--- config.mk ---
export PLATFORM = ihp-sg13g2
export DESIGN_NAME = truth_table_sweeper
export DESIGN_NICKNAME = d
export VERILOG_FILES = /design/src/rtl/lab04_pkg.sv /design/src/rtl/sweep_settle_cnt.sv /design/src/rtl/truth_table_sweeper.sv
export SDC_FILE = /design/constraint.sdc
export NUM_CORES = 1
export LEC_CHECK = 0
export ABC_CLOCK_PERIOD_IN_PS = 1400
export BUFFER_PORTS_ARGS = -buffer_cell sg13g2_buf_2
export CAP_MARGIN = 20
export CORE_MARGIN = 25
export CORE_UTILIZATION = 28
export CTS_BUF_LIST = sg13g2_buf_4 sg13g2_buf_8
export CTS_CLUSTER_DIAMETER = 200
export CTS_CLUSTER_SIZE = 4
export DETAILED_ROUTE_END_ITERATION = 6
export SLEW_MARGIN = 20
export SYNTH_ARGS = -nofsm -noshare
export SYNTH_HDL_FRONTEND = slang
export SYNTH_SLANG_ARGS = --single-unit
--- constraint.sdc ---
create_clock -name clk -period 1.4 [get_ports clk]
set_input_delay 0.28 -clock clk [delete_from_list [all_inputs] [get_ports clk]]
set_output_delay 0.28 -clock clk [all_outputs]
set_load 0.1 [all_outputs]
--- src/rtl/lab04_pkg.sv ---
// Shared types and constants for the truth-table sweeper.
// Pure declarations; no latency or flow control of its own.
package lab04_pkg;

  typedef enum logic [1:0] {IDLE, SETTLE, SAMPLE, FINISH} sweep_state_t;

  localparam int SETTLE_CNT_W = 4;

  function automatic int num_vec(input int n);
    return 1 << n;
  endfunction

endpackage

--- src/rtl/sweep_settle_cnt.sv ---
// Loadable down-counter that times the settle interval for each vector.
// Load takes effect next edge; decrement saturates at zero; no backpressure.
module sweep_settle_cnt
  import lab04_pkg::*;
(
  input  logic                    clk,
  input  logic                    rst_n,
  input  logic                    i_load,
  input  logic [SETTLE_CNT_W-1:0] i_load_val,
  input  logic                    i_dec,
  output logic                    o_zero
);

  logic [SETTLE_CNT_W-1:0] r_cnt;

  always_ff @(posedge clk or negedge rst_n) begin
    if (!rst_n) begin
      r_cnt <= '0;
    end else if (i_load) begin
      r_cnt <= i_load_val;
    end else if (i_dec && (r_cnt != '0)) begin
      r_cnt <= r_cnt - SETTLE_CNT_W'(1);
    end
  end

  assign o_zero = (r_cnt == '0);

endmodule

--- src/rtl/truth_table_sweeper.sv ---
// Drives every input vector onto a combinational function, samples its output and checks it against a latched mask.
// Each vector costs SETTLE+2 cycles, done pulses 2^N_IN*(SETTLE+2)+1 cycles after start; start is ignored while busy.
module truth_table_sweeper
  import lab04_pkg::sweep_state_t, lab04_pkg::num_vec, lab04_pkg::SETTLE_CNT_W;
#(
  parameter  int N_IN   = 4,
  parameter  int SETTLE = 1,
  localparam int NV     = num_vec(N_IN)
) (
  input  logic            clk,
  input  logic            rst_n,
  input  logic            start,
  input  logic            abort,
  input  logic [NV-1:0]   expected,
  output logic [N_IN-1:0] dut_in,
  input  logic            dut_y,
  output logic            busy,
  output logic            done,
  output logic            pass,
  output logic [NV-1:0]   captured,
  output logic [N_IN-1:0] first_err,
  output logic            err_valid
);

  sweep_state_t    r_state;
  sweep_state_t    w_next;
  logic [N_IN:0]   r_idx;
  logic [NV-1:0]   r_exp_q;
  logic [NV-1:0]   r_captured;
  logic [N_IN-1:0] r_first_err;
  logic            r_err_valid;
  logic            r_pass;
  logic            w_last;
  logic            w_cnt_load;
  logic            w_cnt_dec;
  logic            w_cnt_zero;

  // idx carries one spare bit so the last-vector compare can never wrap to zero
  assign w_last = (r_idx == (N_IN+1)'(NV-1));

  sweep_settle_cnt u_settle_cnt (
    .clk        (clk),
    .rst_n      (rst_n),
    .i_load     (w_cnt_load),
    .i_load_val (SETTLE_CNT_W'(SETTLE)),
    .i_dec      (w_cnt_dec),
    .o_zero     (w_cnt_zero)
  );

  always_ff @(posedge clk or negedge rst_n) begin
    if (!rst_n) begin
      r_state <= lab04_pkg::IDLE;
    end else begin
      r_state <= w_next;
    end
  end

  always_comb begin
    w_next     = r_state;
    w_cnt_load = 1'b0;
    w_cnt_dec  = 1'b0;
    case (r_state)
      lab04_pkg::IDLE: begin
        if (start) begin
          w_next     = lab04_pkg::SETTLE;
          w_cnt_load = 1'b1;
        end
      end
      lab04_pkg::SETTLE: begin
        if (abort) begin
          w_next = lab04_pkg::IDLE;
        end else if (w_cnt_zero) begin
          w_next = lab04_pkg::SAMPLE;
        end else begin
          w_cnt_dec = 1'b1;
        end
      end
      lab04_pkg::SAMPLE: begin
        if (abort) begin
          w_next = lab04_pkg::IDLE;
        end else if (w_last) begin
          w_next = lab04_pkg::FINISH;
        end else begin
          w_next     = lab04_pkg::SETTLE;
          w_cnt_load = 1'b1;
        end
      end
      lab04_pkg::FINISH: w_next = lab04_pkg::IDLE;
      default:           w_next = lab04_pkg::IDLE;
    endcase
  end

  always_ff @(posedge clk or negedge rst_n) begin
    if (!rst_n) begin
      r_idx       <= '0;
      r_exp_q     <= '0;
      r_captured  <= '0;
      r_first_err <= '0;
      r_err_valid <= 1'b0;
      r_pass      <= 1'b0;
    end else begin
      case (r_state)
        lab04_pkg::IDLE: begin
          if (start) begin
            r_idx       <= '0;
            r_exp_q     <= expected;
            r_captured  <= '0;
            r_first_err <= '0;
            r_err_valid <= 1'b0;
            r_pass      <= 1'b0;
          end
        end
        lab04_pkg::SETTLE: begin
          if (abort) begin
            r_idx  <= '0;
            r_pass <= 1'b0;
          end
        end
        lab04_pkg::SAMPLE: begin
          if (abort) begin
            r_idx  <= '0;
            r_pass <= 1'b0;
          end else begin
            r_captured[r_idx[N_IN-1:0]] <= dut_y;
            if ((dut_y != r_exp_q[r_idx[N_IN-1:0]]) && !r_err_valid) begin
              r_first_err <= r_idx[N_IN-1:0];
              r_err_valid <= 1'b1;
            end
            if (!w_last) begin
              r_idx <= r_idx + (N_IN+1)'(1);
            end
          end
        end
        lab04_pkg::FINISH: r_pass <= !r_err_valid;
        default: ;
      endcase
    end
  end

  assign dut_in    = r_idx[N_IN-1:0];
  assign busy      = (r_state != lab04_pkg::IDLE);
  assign done      = (r_state == lab04_pkg::FINISH);
  assign pass      = r_pass;
  assign captured  = r_captured;
  assign first_err = r_first_err;
  assign err_valid = r_err_valid;

endmodule
--- ihp-sg13g2_excerpts/config.mk ---
# Some lines of ihp-sg13g2/config.mk
# The design's config.mk overrides what is set with ?=.
export DONT_USE_CELLS += \
sg13g2_lgcp_1 \
sg13g2_sighold \
sg13g2_slgcp_1 \
sg13g2_dfrbp_2
export IO_PLACER_V ?= Metal2
export IO_PLACER_H ?= Metal3
export MIN_ROUTING_LAYER    ?= Metal2
export MAX_ROUTING_LAYER    ?= Metal5
--- ihp-sg13g2_excerpts/tech.lef ---
# Some lines of ihp-sg13g2/lef/sg13g2_tech.lef
LAYER Metal2
  TYPE ROUTING ;
  DIRECTION VERTICAL ;
  PITCH 0.48 ;
  WIDTH 0.20 ;
END Metal2
LAYER Metal3
  TYPE ROUTING ;
  DIRECTION HORIZONTAL ;
  PITCH 0.42 ;
  WIDTH 0.20 ;
END Metal3
LAYER Metal4
  TYPE ROUTING ;
  DIRECTION VERTICAL ;
  PITCH 0.48 ;
  WIDTH 0.20 ;
END Metal4
LAYER Metal5
  TYPE ROUTING ;
  DIRECTION HORIZONTAL ;
  PITCH 0.42 ;
  WIDTH 0.20 ;
END Metal5
# Some lines of ihp-sg13g2/lef/sg13g2_stdcell.lef
SITE CoreSite
  CLASS CORE ;
  SIZE 0.48 BY 3.78 ;
END CoreSite
--- ihp-sg13g2_excerpts/setRC.tcl ---
# Some lines of ihp-sg13g2/setRC.tcl
# Resistance in kohm and capacitance in pF, per um of wire. Final timing uses extracted values instead.
set_layer_rc -layer Metal2 -resistance 2.53519E-03 -capacitance 1.69121E-04
set_layer_rc -layer Metal3 -resistance 1.54329E-03 -capacitance 1.82832E-04
set_layer_rc -layer Metal4 -resistance 6.31424E-04 -capacitance 1.66454E-04
set_layer_rc -layer Metal5 -resistance 6.84051E-04 -capacitance 8.57431E-05
set_wire_rc -signal -resistance 2.07259E-03 -capacitance 1.73072E-04
set_wire_rc -clock -resistance 2.48603E-03 -capacitance 1.44812E-04
--- ihp-sg13g2_excerpts/cells.lib ---
/* An excerpt, not the whole library; the values are those that the flow read. It holds, for a
   selection of cell families, the type with the most instances after synthesis of run 1. Some cells
   of the worst setup path after layout of run 1 are included. Some of that path's arcs have their
   delay table, in full. Other cells, attributes and tables are omitted. */
/* ihp-sg13g2/lib/sg13g2_stdcell_typ_1p20V_25C.lib */
library (sg13g2_stdcell_typ_1p20V_25C) {
  delay_model : table_lookup;
  capacitive_load_unit (1,pf);
  leakage_power_unit : "1pW";
  time_unit : "1ns";
  voltage_unit : "1V";
  nom_temperature : 25;
  nom_voltage : 1.2;
  operating_conditions (sg13g2_stdcell_typ_1p20V_25C) {
    process : 1;
    temperature : 25;
    voltage : 1.2;
  }
  lu_table_template (TIMING_DELAY_7x7ds1) {
    variable_1 : input_net_transition;
    variable_2 : total_output_net_capacitance;
  }
  cell (sg13g2_buf_1) {
    area : 7.2576;
    pin (X) {
      direction : "output";
      function : "A";
      timing () {
        related_pin : "A";
        timing_sense : positive_unate;
        timing_type : combinational;
        cell_rise (TIMING_DELAY_7x7ds1) {
          index_1 ("0.0186, 0.0966, 0.174, 0.3294, 0.6408, 1.263, 2.5074");
          index_2 ("0.001, 0.0234, 0.039, 0.0648, 0.108, 0.18, 0.3");
          values ( \
            "0.0497009, 0.115315, 0.158891, 0.230819, 0.350969, 0.551218, 0.884669", \
            "0.0829743, 0.149228, 0.192875, 0.26469, 0.385024, 0.585176, 0.91895", \
            "0.103788, 0.170779, 0.214343, 0.286279, 0.406452, 0.606907, 0.940268", \
            "0.132908, 0.202704, 0.246186, 0.317797, 0.437829, 0.63809, 0.971759", \
            "0.172056, 0.249008, 0.292117, 0.363637, 0.483223, 0.683356, 1.01661", \
            "0.224761, 0.315172, 0.358203, 0.429152, 0.5489, 0.747993, 1.08054", \
            "0.295565, 0.406667, 0.45348, 0.525325, 0.64542, 0.845755, 1.1786" \
          );
        }
      }
    }
    pin (A) {
      direction : "input";
      capacitance : 0.00226339;
    }
  }
  cell (sg13g2_buf_4) {
    area : 14.5152;
    pin (X) {
      direction : "output";
      function : "A";
      timing () {
        related_pin : "A";
        timing_sense : positive_unate;
        timing_type : combinational;
        cell_rise (TIMING_DELAY_7x7ds1) {
          index_1 ("0.0186, 0.0966, 0.174, 0.3294, 0.6408, 1.263, 2.5074");
          index_2 ("0.001, 0.0936, 0.156, 0.2592, 0.432, 0.72, 1.2");
          values ( \
            "0.0708627, 0.146472, 0.190494, 0.262318, 0.382614, 0.582578, 0.915767", \
            "0.112562, 0.189354, 0.233147, 0.305124, 0.425221, 0.625319, 0.958699", \
            "0.142069, 0.221334, 0.264958, 0.336668, 0.456993, 0.657009, 0.989728", \
            "0.186016, 0.270647, 0.313167, 0.384914, 0.504516, 0.704125, 1.03711", \
            "0.250398, 0.343617, 0.387176, 0.458528, 0.576566, 0.774763, 1.10751", \
            "0.343592, 0.452729, 0.497676, 0.567669, 0.685707, 0.882699, 1.21466", \
            "0.476174, 0.609273, 0.659483, 0.731131, 0.84833, 1.04444, 1.3752" \
          );
        }
      }
    }
    pin (A) {
      direction : "input";
      capacitance : 0.00370215;
    }
  }
  cell (sg13g2_dfrbpq_1) {
    area : 48.9888;
    cell_leakage_power : 510.516;
    pin (Q) {
      direction : "output";
      function : "IQ";
    }
    pin (CLK) {
      direction : "input";
      capacitance : 0.00276968;
    }
    pin (D) {
      direction : "input";
      capacitance : 0.00141962;
    }
    pin (RESET_B) {
      direction : "input";
      capacitance : 0.00508666;
    }
    ff (IQ,IQN) {
      clear : "RESET_B'";
      clocked_on : "CLK";
      next_state : "D";
    }
  }
  cell (sg13g2_dfrbpq_2) {
    area : 50.8032;
    pin (Q) {
      direction : "output";
      function : "IQ";
      timing () {
        related_pin : "CLK";
        timing_sense : non_unate;
        timing_type : rising_edge;
        cell_rise (TIMING_DELAY_7x7ds1) {
          index_1 ("0.0186, 0.0966, 0.174, 0.3294, 0.6408, 1.263, 2.5074");
          index_2 ("0.001, 0.0468, 0.078, 0.1296, 0.216, 0.36, 0.6");
          values ( \
            "0.167479, 0.239245, 0.282804, 0.354412, 0.474129, 0.673521, 1.006", \
            "0.205028, 0.276785, 0.320311, 0.392013, 0.511729, 0.711206, 1.04357", \
            "0.230715, 0.302456, 0.345941, 0.417511, 0.537241, 0.736556, 1.0695", \
            "0.269105, 0.340814, 0.384362, 0.455974, 0.575667, 0.774967, 1.10725", \
            "0.3243, 0.396061, 0.439583, 0.511148, 0.630938, 0.830225, 1.16242", \
            "0.400433, 0.47233, 0.515871, 0.587529, 0.707205, 0.906748, 1.23883", \
            "0.502744, 0.575123, 0.618683, 0.690349, 0.810033, 1.00941, 1.34157" \
          );
        }
      }
    }
    pin (CLK) {
      direction : "input";
      capacitance : 0.00277906;
    }
    pin (D) {
      direction : "input";
      capacitance : 0.00142328;
    }
    pin (RESET_B) {
      direction : "input";
      capacitance : 0.00513072;
    }
    ff (IQ,IQN) {
      clear : "RESET_B'";
      clocked_on : "CLK";
      next_state : "D";
    }
  }
  cell (sg13g2_mux2_1) {
    area : 18.144;
    cell_leakage_power : 246.339;
    pin (X) {
      direction : "output";
      function : "(!S*A0)+(S*A1)";
    }
    pin (A0) {
      direction : "input";
      capacitance : 0.00278055;
    }
    pin (A1) {
      direction : "input";
      capacitance : 0.00288461;
    }
    pin (S) {
      direction : "input";
      capacitance : 0.00505031;
    }
  }
  cell (sg13g2_o21ai_1) {
    area : 9.072;
    cell_leakage_power : 126.64;
    pin (Y) {
      direction : "output";
      function : "!((A1+A2)*B1)";
    }
    pin (A1) {
      direction : "input";
      capacitance : 0.00337155;
    }
    pin (A2) {
      direction : "input";
      capacitance : 0.0033406;
    }
    pin (B1) {
      direction : "input";
      capacitance : 0.00320963;
    }
  }
}
Use of the excerpt's cells after synthesis of run 1.
Instances and area: dfrbpq_1 (count 49, area 2400.5 um^2); mux2_1 (count 27, area 489.9 um^2); o21ai_1 (count 21, area 190.5 um^2); buf_1 (count 12, area 87.1 um^2); types not in the excerpt (22) (count 116, area 1231.9 um^2); all cells (count 225, area 4399.8 um^2).

Worst setup path after layout of run 1, arc by arc. With extracted wires. A load is pins plus wire; the timer also models wire resistance, so a delay can differ from the table's value at that load.

Path type: reg-to-output. Launch clock arrival: 0.2282 ns.

Arcs: dfrbpq_2 (arc CLK->Q, edges rise->rise, input wire delay 0.0000 ns, slew at the input 0.0453 ns, fanout 5, load 0.0485 pF, arc delay 0.2543 ns, arrival at the output 0.4825 ns); buf_1 (arc A->X, edges rise->rise, input wire delay 0.0002 ns, slew at the input 0.1054 ns, fanout 6, load 0.0213 pF, arc delay 0.1453 ns, arrival at the output 0.6280 ns); buf_1 (arc A->X, edges rise->rise, input wire delay 0.0002 ns, slew at the input 0.0946 ns, fanout 7, load 0.0309 pF, arc delay 0.1691 ns, arrival at the output 0.7974 ns); buf_4 (arc A->X, edges rise->rise, input wire delay 0.0004 ns, slew at the input 0.1318 ns, fanout 1, load 0.1109 pF, arc delay 0.2135 ns, arrival at the output 1.0113 ns).

Arrival time: 1.0154 ns. Data required time: 1.1200 ns. Slack: 0.1046 ns.

==> results of run 1 <==
cell usage after synthesis (all sizes together), types with 4 or more instances:
cell and number:
nor3 5, inv 7, nand2b 10, mux4 5
nand2 13, a21o 4, nor2b 6, dfrbpq 49
o21ai 21, and2 17, nand3 5, buf 16
a21oi 11, nand4 4, nor2 13, mux2 27
nor4 4
power breakdown:
| part | internal, mW | switching [mW] |
|---|---|---|
| logic | 0.486 | 0.616 |
| clock network | 0.252 | 0.311 |
| registers | 2.34 | 0.162 |
| total | 3.08 | 1.09 |
repair_timing:
action	CTS	global route
endpoints found under the hold margin	0	0
gates resized for setup	1	2
setup buffers	1	0
endpoints found under the setup margin	5	9
pin swaps	1	0
sequential cells by signal, summed over array words and instances (netlist names):
register,flops
captured,16
first_err,4
r_idx,5
u_settle_cnt.r_cnt,4
r_exp_q,16
err_valid,1
r_state,2
pass,1
path summary, 6_finish.rpt:
check,start,endpoint,depth (start not counted),slack (ps)
worst min register to register,u_settle_cnt.r_cnt[3],u_settle_cnt.r_cnt[3],2,290
max in group asynchronous,rst_n,r_exp_q[13],3,690
min in group asynchronous,rst_n,r_idx[3],2,370
worst max register to register,r_idx[1],captured[7],6,140
worst max-delay path,r_idx[1],dut_in[1],3,100
worst min-delay path,start,err_valid,2,230
cell families after synthesis:
group / Yosys count / synth area share [%]
AOI/OAI and AO/OA: 39 / 8.49
xor gates and xnor gates: 3 / 0.990
buffers and inverters: 23 / 4.49
DFF: 49 / 54.6
muxes: 32 / 15.5
and+or+nand+nor: 79 / 16.0
per-layer routing:
layer | wire, um | part of all wire, %
Metal5 | 0 | 0
Metal4 | 76 | 0.85
Metal3 | 4220 | 47
Metal2 | 4620 | 52
cell type report:
type	count	area, sq um	share of cell area [%]
Sequential cell	49	2400	46.9
Multi-Input combinational cell	153	1810	35.2
Timing Repair Buffer	81	708	13.8
Clock buffer	9	131	2.55
Clock inverter	7	38.1	0.744
Inverter	7	38.1	0.744
metrics by stage:
step | util (%) | setup WS (ps)
global route | 33.9 | 13.5
global placement | 32.6 | 50.2
CTS | 33.9 | 9.73
detailed placement | 32.6 | -15.3
finish | 33.9 | 105
floorplan | - | 125
==> reports/metrics.cfg, run 1 <==
[drt]
ant_nets = 0
vias = 1859
routed_wl_um = 8910
drc = 0
drtPass1Iterations = 4
drt_iter0_drc = 136
wire_per_inst_um = 29.1
via_per_inst = 6.08

[grt]
track_usage_pct = 4.03
gr-total-overflow = 0
grt_pass1_vias = 2001
top_usage_layer = Metal2
grt_max_degree = 9
antenna_found_initial = 0
grt_pass1_wl_um = 13600
use_metal2_pct = 9.77
grtUsagemetal3_pct = 6.67
metal4_usage_pct = 0

[timing]
max_clock_freq_ghz = 0.772
slew_viol_final = 0
worst_pin_slew_ps = 335
finalHoldViolations = 0
drv_fanout = 0
hold-worst-slack_ps = 231
finalCriticalPeriod_ps = 1300
slew_headroom_pct = 86.6
fin_skew_ps = 5.98
rsz0062_at_grt = no
finalSetupTns_ps = 0
setup_violations = 0
fin_crit_sh_pct = 92.5

[synth]
synthDominantCellAreaShare_pct = 54.6
ys_ff_latch = 49
syn-num-nets = 246
yosysSeqAreaShare_pct = 54.6
yosysUniqueCellTypes = 26
yosysTopAreaCell = dfrbpq_1
synth_ff_type = dfrbpq_1
ys_top_cells_by_area = dfrbpq_1 (55%), mux2_1 (11%), mux4_1 (4.3%)
syn_area_sq_um = 4400
synth_cells = 225
syn_area_per_cell_sq_um = 19.6
yosys_warnings = 1

[critical_path]
slowest_stage = dfrbpq_2
cp.required_ps = 1120
path_buf_inv = 3
start_kind = flop
cpMostUsedCell = buf_1
crit_chain = buf_1 > buf_1 > buf_4
crit_fanout = 7
path_delay_family = buffers and inverters
critical_path.max_stage_delay_ps = 250
worstPathArrival_ps = 1020
critPathCaptureType = output port
crit_type = flop to output port

[hold_path]
hold_path.class = input pin to flop

[floorplanning]
die_area_sq_um = 30700
die_y_um = 175
taps = 0
dieWidth_um = 175
io_pins = 49
fp.coreArea_sq_um = 15100
initial_core_util_pct = 29.1
fp-row-count = 32

[clock_network]
cts_tree = done
clk_pin_slew_worst_paths_ps = 50
clk_latency_ps = 230
htree_levels = 3
root_buffer = buf_4
clock_sinks = 49
ctsHoldBuffers = 0
cts-buffers-inserted = 9
cts_buffer_depth = 2

[finish]
layout_common_cells = buf_2 (49), dfrbpq_1 (48), buf_1 (29)
antennaDiodeCount = 0
finalNonFillerCells = 306
area_delta_synth_final_pct = 16.4
layout_commonest_cell = buf_2
fill_cells = 982
final_cell_area_sq_um = 5120
fin_nets = 322
drive_gt1_share_pct = 21.6

[placed_design]
dp_hpwl_um = 7170
postPlaceCellArea_sq_um = 4930
port_buffers = 48
gp_congestion = 0.489
placed_cells = 289

[pwr]
p_leak_nw = 646
total_power_mw = 4.16
ir_worst_vdd_v = 0.00957
p_per_area_nw_per_um2 = 813

[outcome]
outcome = finished clean

[run]
drv_cap = 0

No activity file was read; power rests on OpenSTA's default activity.
==> run 2: changes to the inputs <==
--- a/config.mk
+++ b/config.mk
@@ -10,7 +10,7 @@
 export CAP_MARGIN = 20
 export CORE_MARGIN = 25
 export CORE_UTILIZATION = 28
-export CTS_BUF_LIST = sg13g2_buf_4 sg13g2_buf_8
+export CTS_BUF_LIST = sg13g2_buf_16
 export CTS_CLUSTER_DIAMETER = 200
 export CTS_CLUSTER_SIZE = 4
 export DETAILED_ROUTE_END_ITERATION = 6
==> run 2 against run 1 <==
  * Register-to-register slack worse by 30 ps
  * Clock-buffer cell count unchanged
  * Critical path depth increased by 2
  * Power increased by 20%
  * Critical path type is now flop to flop
==> reports/metrics.cfg, run 2 (synthesized netlist as in run 1, its figures left out) <==
[floorplanning]
dieWidth_um = 175
initial_core_util_pct = 29.1
die_y_um = 175
fp.coreArea_sq_um = 15100
taps = 0
fp-row-count = 32
io_pins = 49
die_area_sq_um = 30700

[grt]
grt_pass1_wl_um = 13700
grt_pass1_vias = 1997
antenna_found_initial = 0
grt_max_degree = 9
track_usage_pct = 4.02
gr-total-overflow = 0

[critical_path]
reg2regPathDepth = 5
r2r_start = r_state[0]
crit_type = flop to flop
crit_fanout = 8
r2r-end = r_exp_q[13]
worstPathArrival_ps = 1340
cp.required_ps = 1440
start_kind = flop
regToRegSetupSlack_ps = 110
critPathCaptureType = flop

[drt]
metal2Wirelength_um = 4740
routed-wl-metal3_um = 4180
drtPass1Iterations = 4
wire_per_inst_um = 29.2
drc = 0
metal4_length_um = 13
highest_layer = Metal4
vias = 1833
via_per_inst = 5.99
ant_nets = 0
routed_wl_um = 8930
drt_iter0_drc = 119

[outcome]
outcome = finished clean

[hold_path]
hold_path_end = u_settle_cnt.r_cnt[3]
hold_path_startpoint = u_settle_cnt.r_cnt[3]
hold_path.class = flop to flop
hold_depth = 2

[timing]
rsz0062_at_grt = no
finalCriticalPeriod_ps = 1290
setup_violations = 0
fin_crit_sh_pct = 92.2
finalHoldViolations = 0
drv_fanout = 0
worst_pin_slew_ps = 323
fin_skew_ps = 4.65
slew_viol_final = 0
slew_headroom_pct = 87.1
hold-worst-slack_ps = 284
max_clock_freq_ghz = 0.775

[pwr]
p_leak_nw = 640
ir_worst_vdd_v = 0.00665
p_per_area_nw_per_um2 = 924
total_power_mw = 4.98

[finish]
layout_commonest_cell = buf_2
seq_area_sq_um = 2400
drive_gt1_share_pct = 21.2
area_delta_synth_final_pct = 22.5
antennaDiodeCount = 0
finalCoreUtilization_pct = 35.7
multiInputGateArea_sq_um = 1800
fin_nets = 322
layout_common_cells = buf_2 (50), dfrbpq_1 (48), buf_1 (29)
finalNonFillerCells = 306
fill_cells = 959

[clock_network]
cts_tree = done
cts_buffer_depth = 2
root_buffer = buf_16
cts-buffers-inserted = 9
clock_sinks = 49
clk_latency_ps = 160
clk_pin_slew_worst_paths_ps = 20
htree_levels = 3

[placed_design]
placed_cells = 289
dp_hpwl_um = 7170
gp_congestion = 0.489
port_buffers = 48

[run]
drv_cap = 0

[run 2: how the worst max path moves through the flow]
stage,end,start,cells past startpoint
after floorplan,first_err[0],r_idx[1],6
after global placement,first_err[3],r_idx[1],5
after detailed placement,first_err[1],r_idx[1],5
after CTS,dut_in[1],r_idx[1],3
after global routing,r_exp_q[13],r_state[0],5
final,r_exp_q[13],r_state[0],5
[run 2: layout make-up]
cell class	count	area share, %
flip-flops and latches	49	44.6
multi-input cells	153	33.4
repair buffers	81	13.0
clock buffers	9	7.57
clock inverters	7	0.707
inverters	7	0.707
[run 2: per-layer routing]
metal / global-route usage (%) / vias up
Metal5: 0 / -
Metal4: 0 / 0
Metal3: 6.62 / 7
Metal2: 9.79 / 843
Metal1: - / 983
[run 2: timing repair]
item | in CTS | in global routing
setup endpoints to repair | 4 | 4
setup buffers | 1 | 0
resized for setup | 0 | 1
pin swaps | 1 | 0
hold buffers | 0 | 0
[run 2: report_power, final]
part | internal [mW] | switching (mW) | total [mW]
Clock | 0.949 | 0.422 | 1.37
Combinational | 0.484 | 0.611 | 1.10
Sequential | 2.35 | 0.162 | 2.51
Total | 3.78 | 1.19 | 4.98
[run 2: critical path, stage by stage, from the launching register on]
cell,delay [ps]
dfrbpq_1,230
nor2_1,180
nand2_1,300
buf_8,160
buf_2,140
mux2_1,160
[run 2: per-stage QoR]
stage	area (sq um)	TNS (ps)	setup WS [ps]
3_3_place_gp	4930	0	50.2
2_1_floorplan	4400	0	125
3_5_place_dp	4930	-38.7	-15.3
6_report	5390	0	109
5_1_grt	5390	0	3.66
4_1_cts	5390	0	35.0
==> run 3: changes to the inputs <==
--- a/config.mk
+++ b/config.mk
@@ -9,11 +9,12 @@
 export BUFFER_PORTS_ARGS = -buffer_cell sg13g2_buf_2
 export CAP_MARGIN = 20
 export CORE_MARGIN = 25
-export CORE_UTILIZATION = 28
+export CORE_UTILIZATION = 55
 export CTS_BUF_LIST = sg13g2_buf_16
 export CTS_CLUSTER_DIAMETER = 200
 export CTS_CLUSTER_SIZE = 4
 export DETAILED_ROUTE_END_ITERATION = 6
+export PLACE_DENSITY = 0.81
 export SLEW_MARGIN = 20
 export SYNTH_ARGS = -nofsm -noshare
 export SYNTH_HDL_FRONTEND = slang
==> run 3 against run 2 <==
  * Sequential power hardly changed
  * Clock skew is 0.97 ps higher
  * Die area is 37% lower
  * Core utilization is 33 points higher
  * Cell area is 1.1% lower
  * Clock-buffer cell count stayed put
  * Register-to-register slack worse by 40 ps
  * Critical path type unchanged
  * Sequential share of layout area is 0.45 points higher
  * Combinational power hardly changed
==> reports/metrics.cfg, run 3 (synthesized netlist as in run 1, its figures left out) <==
[clock_network]
clk_pin_slew_worst_paths_ps = 20
cts_tree = done
cts-buffers-inserted = 9
clock_sinks = 49
htree_levels = 3
root_buffer = buf_16
cts_buffer_depth = 2
clk_latency_ps = 160

[critical_path]
cpMostUsedCell = mux4_1
crit_type = flop to flop
slowest_stage = dfrbpq_1
crit_chain = mux4_1 > mux4_1 > xnor2_1 > nand3_1 > buf_4 > mux2_1
start_kind = flop
crit_fanout = 5
cp.required_ps = 1450
worstPathArrival_ps = 1380
critical_path.max_stage_delay_ps = 290
critPathCaptureType = flop

[grt]
grt_pass1_wl_um = 12800
gr-total-overflow = 0
track_usage_pct = 5.96
grt_max_degree = 9
antenna_found_initial = 0
grt_pass1_vias = 2039

[floorplanning]
taps = 0
die_area_sq_um = 19400
initial_core_util_pct = 57.0
dieWidth_um = 139
fp.coreArea_sq_um = 7720
fp-row-count = 23
io_pins = 49
die_y_um = 139

[timing]
finalSetupTns_ps = 0
finalHoldViolations = 0
slew_viol_final = 0
setup_violations = 0
max_clock_freq_ghz = 0.752
finalCriticalPeriod_ps = 1330
fin_crit_sh_pct = 95.0
slew_headroom_pct = 87.3
layout_setup_ws_ps = 70.4
fin_skew_ps = 5.62
worst_pin_slew_ps = 319
drv_fanout = 0

[finish]
antennaDiodeCount = 0
drive_gt1_share_pct = 21.0
area_delta_synth_final_pct = 21.2
fin_nets = 316
final_cell_area_sq_um = 5330
layout_common_cells = dfrbpq_1 (49), buf_2 (49), mux2_1 (27)
fill_cells = 360

[placed_design]
place_ws_ps = 5.39
postPlaceCellArea_sq_um = 4870
gp_congestion = 0.496
dp_hpwl_um = 6360
port_buffers = 48

[drt]
wire_per_inst_um = 27.4
ant_nets = 0
drt_iter0_drc = 108
routed_wl_um = 8210
drc = 0
drtPass1Iterations = 4
via_per_inst = 6.27
vias = 1880

[pwr]
ir_worst_vdd_v = 0.00601
p_leak_nw = 187
total_power_mw = 4.94
p_per_area_nw_per_um2 = 926

[hold_path]
hold_path.class = flop to flop

[outcome]
outcome = finished clean

[run]
drv_cap = 0

-- run 3: power by group --
group	switching (mW)	internal [mW]	total, mW
Sequential	0.149	2.35	2.50
Clock	0.424	0.949	1.37
Combinational	0.609	0.456	1.07
Total	1.18	3.75	4.94
-- run 3: critical path: cells and delay by family, from the launching register on --
family,cells,cell delay [ps]
buffers and inverters,1,110
multiplexers,3,610
flip-flops,1,290
AND/OR/NAND/NOR,1,100
XOR/XNOR,1,110
-- run 3: area by class of cell --
class	instances	area, sq um	share of cell area [%]
Timing Repair Buffer	75	640	12.0
Multi-Input combinational cell	153	1810	33.9
Inverter	7	38.1	0.715
Clock inverter	7	38.1	0.715
Sequential cell	49	2400	45.0
Clock buffer	9	408	7.66
-- run 3: worst paths after layout --
kind                                        from                    end  slack, ps  cells past startpoint
max reg2reg                             r_idx[1]           first_err[3]         70                      6
max                                     r_idx[1]           first_err[3]         70                      6
min in group asynchronous                  rst_n  u_settle_cnt.r_cnt[3]        350                      1
max in group asynchronous                  rst_n             r_exp_q[7]        670                      3
min reg2reg                u_settle_cnt.r_cnt[3]  u_settle_cnt.r_cnt[3]        270                      2
min                        u_settle_cnt.r_cnt[3]  u_settle_cnt.r_cnt[3]        270                      2
-- run 3: metal layers --
| metal | global-route usage, % | vias up | wire [um] |
|---|---|---|---|
| Metal1 | - | 976 | - |
| Metal2 | 15.1 | 848 | 4310 |
| Metal3 | 9.37 | 52 | 3610 |
| Metal4 | 0 | 4 | 245 |
| Metal5 | 0 | - | 44 |
-- run 3: timing repair --
item | 4_1_cts | 5_1_grt
hold buffers | 0 | 0
setup buffers | 0 | 1
setup endpoints to repair | 0 | 5
resized for setup | 0 | 1
-- run 3: stage by stage --
| stage | util (%) | hold slack [ps] | instances |
|---|---|---|---|
| after floorplan | - | 254 | 225 |
| after global placement | 63.0 | 267 | 283 |
| after detailed placement | 63.0 | 265 | 283 |
| after CTS | 68.8 | 274 | 299 |
| after global routing | 69.1 | 282 | 300 |
| final | 69.1 | 273 | 300 |
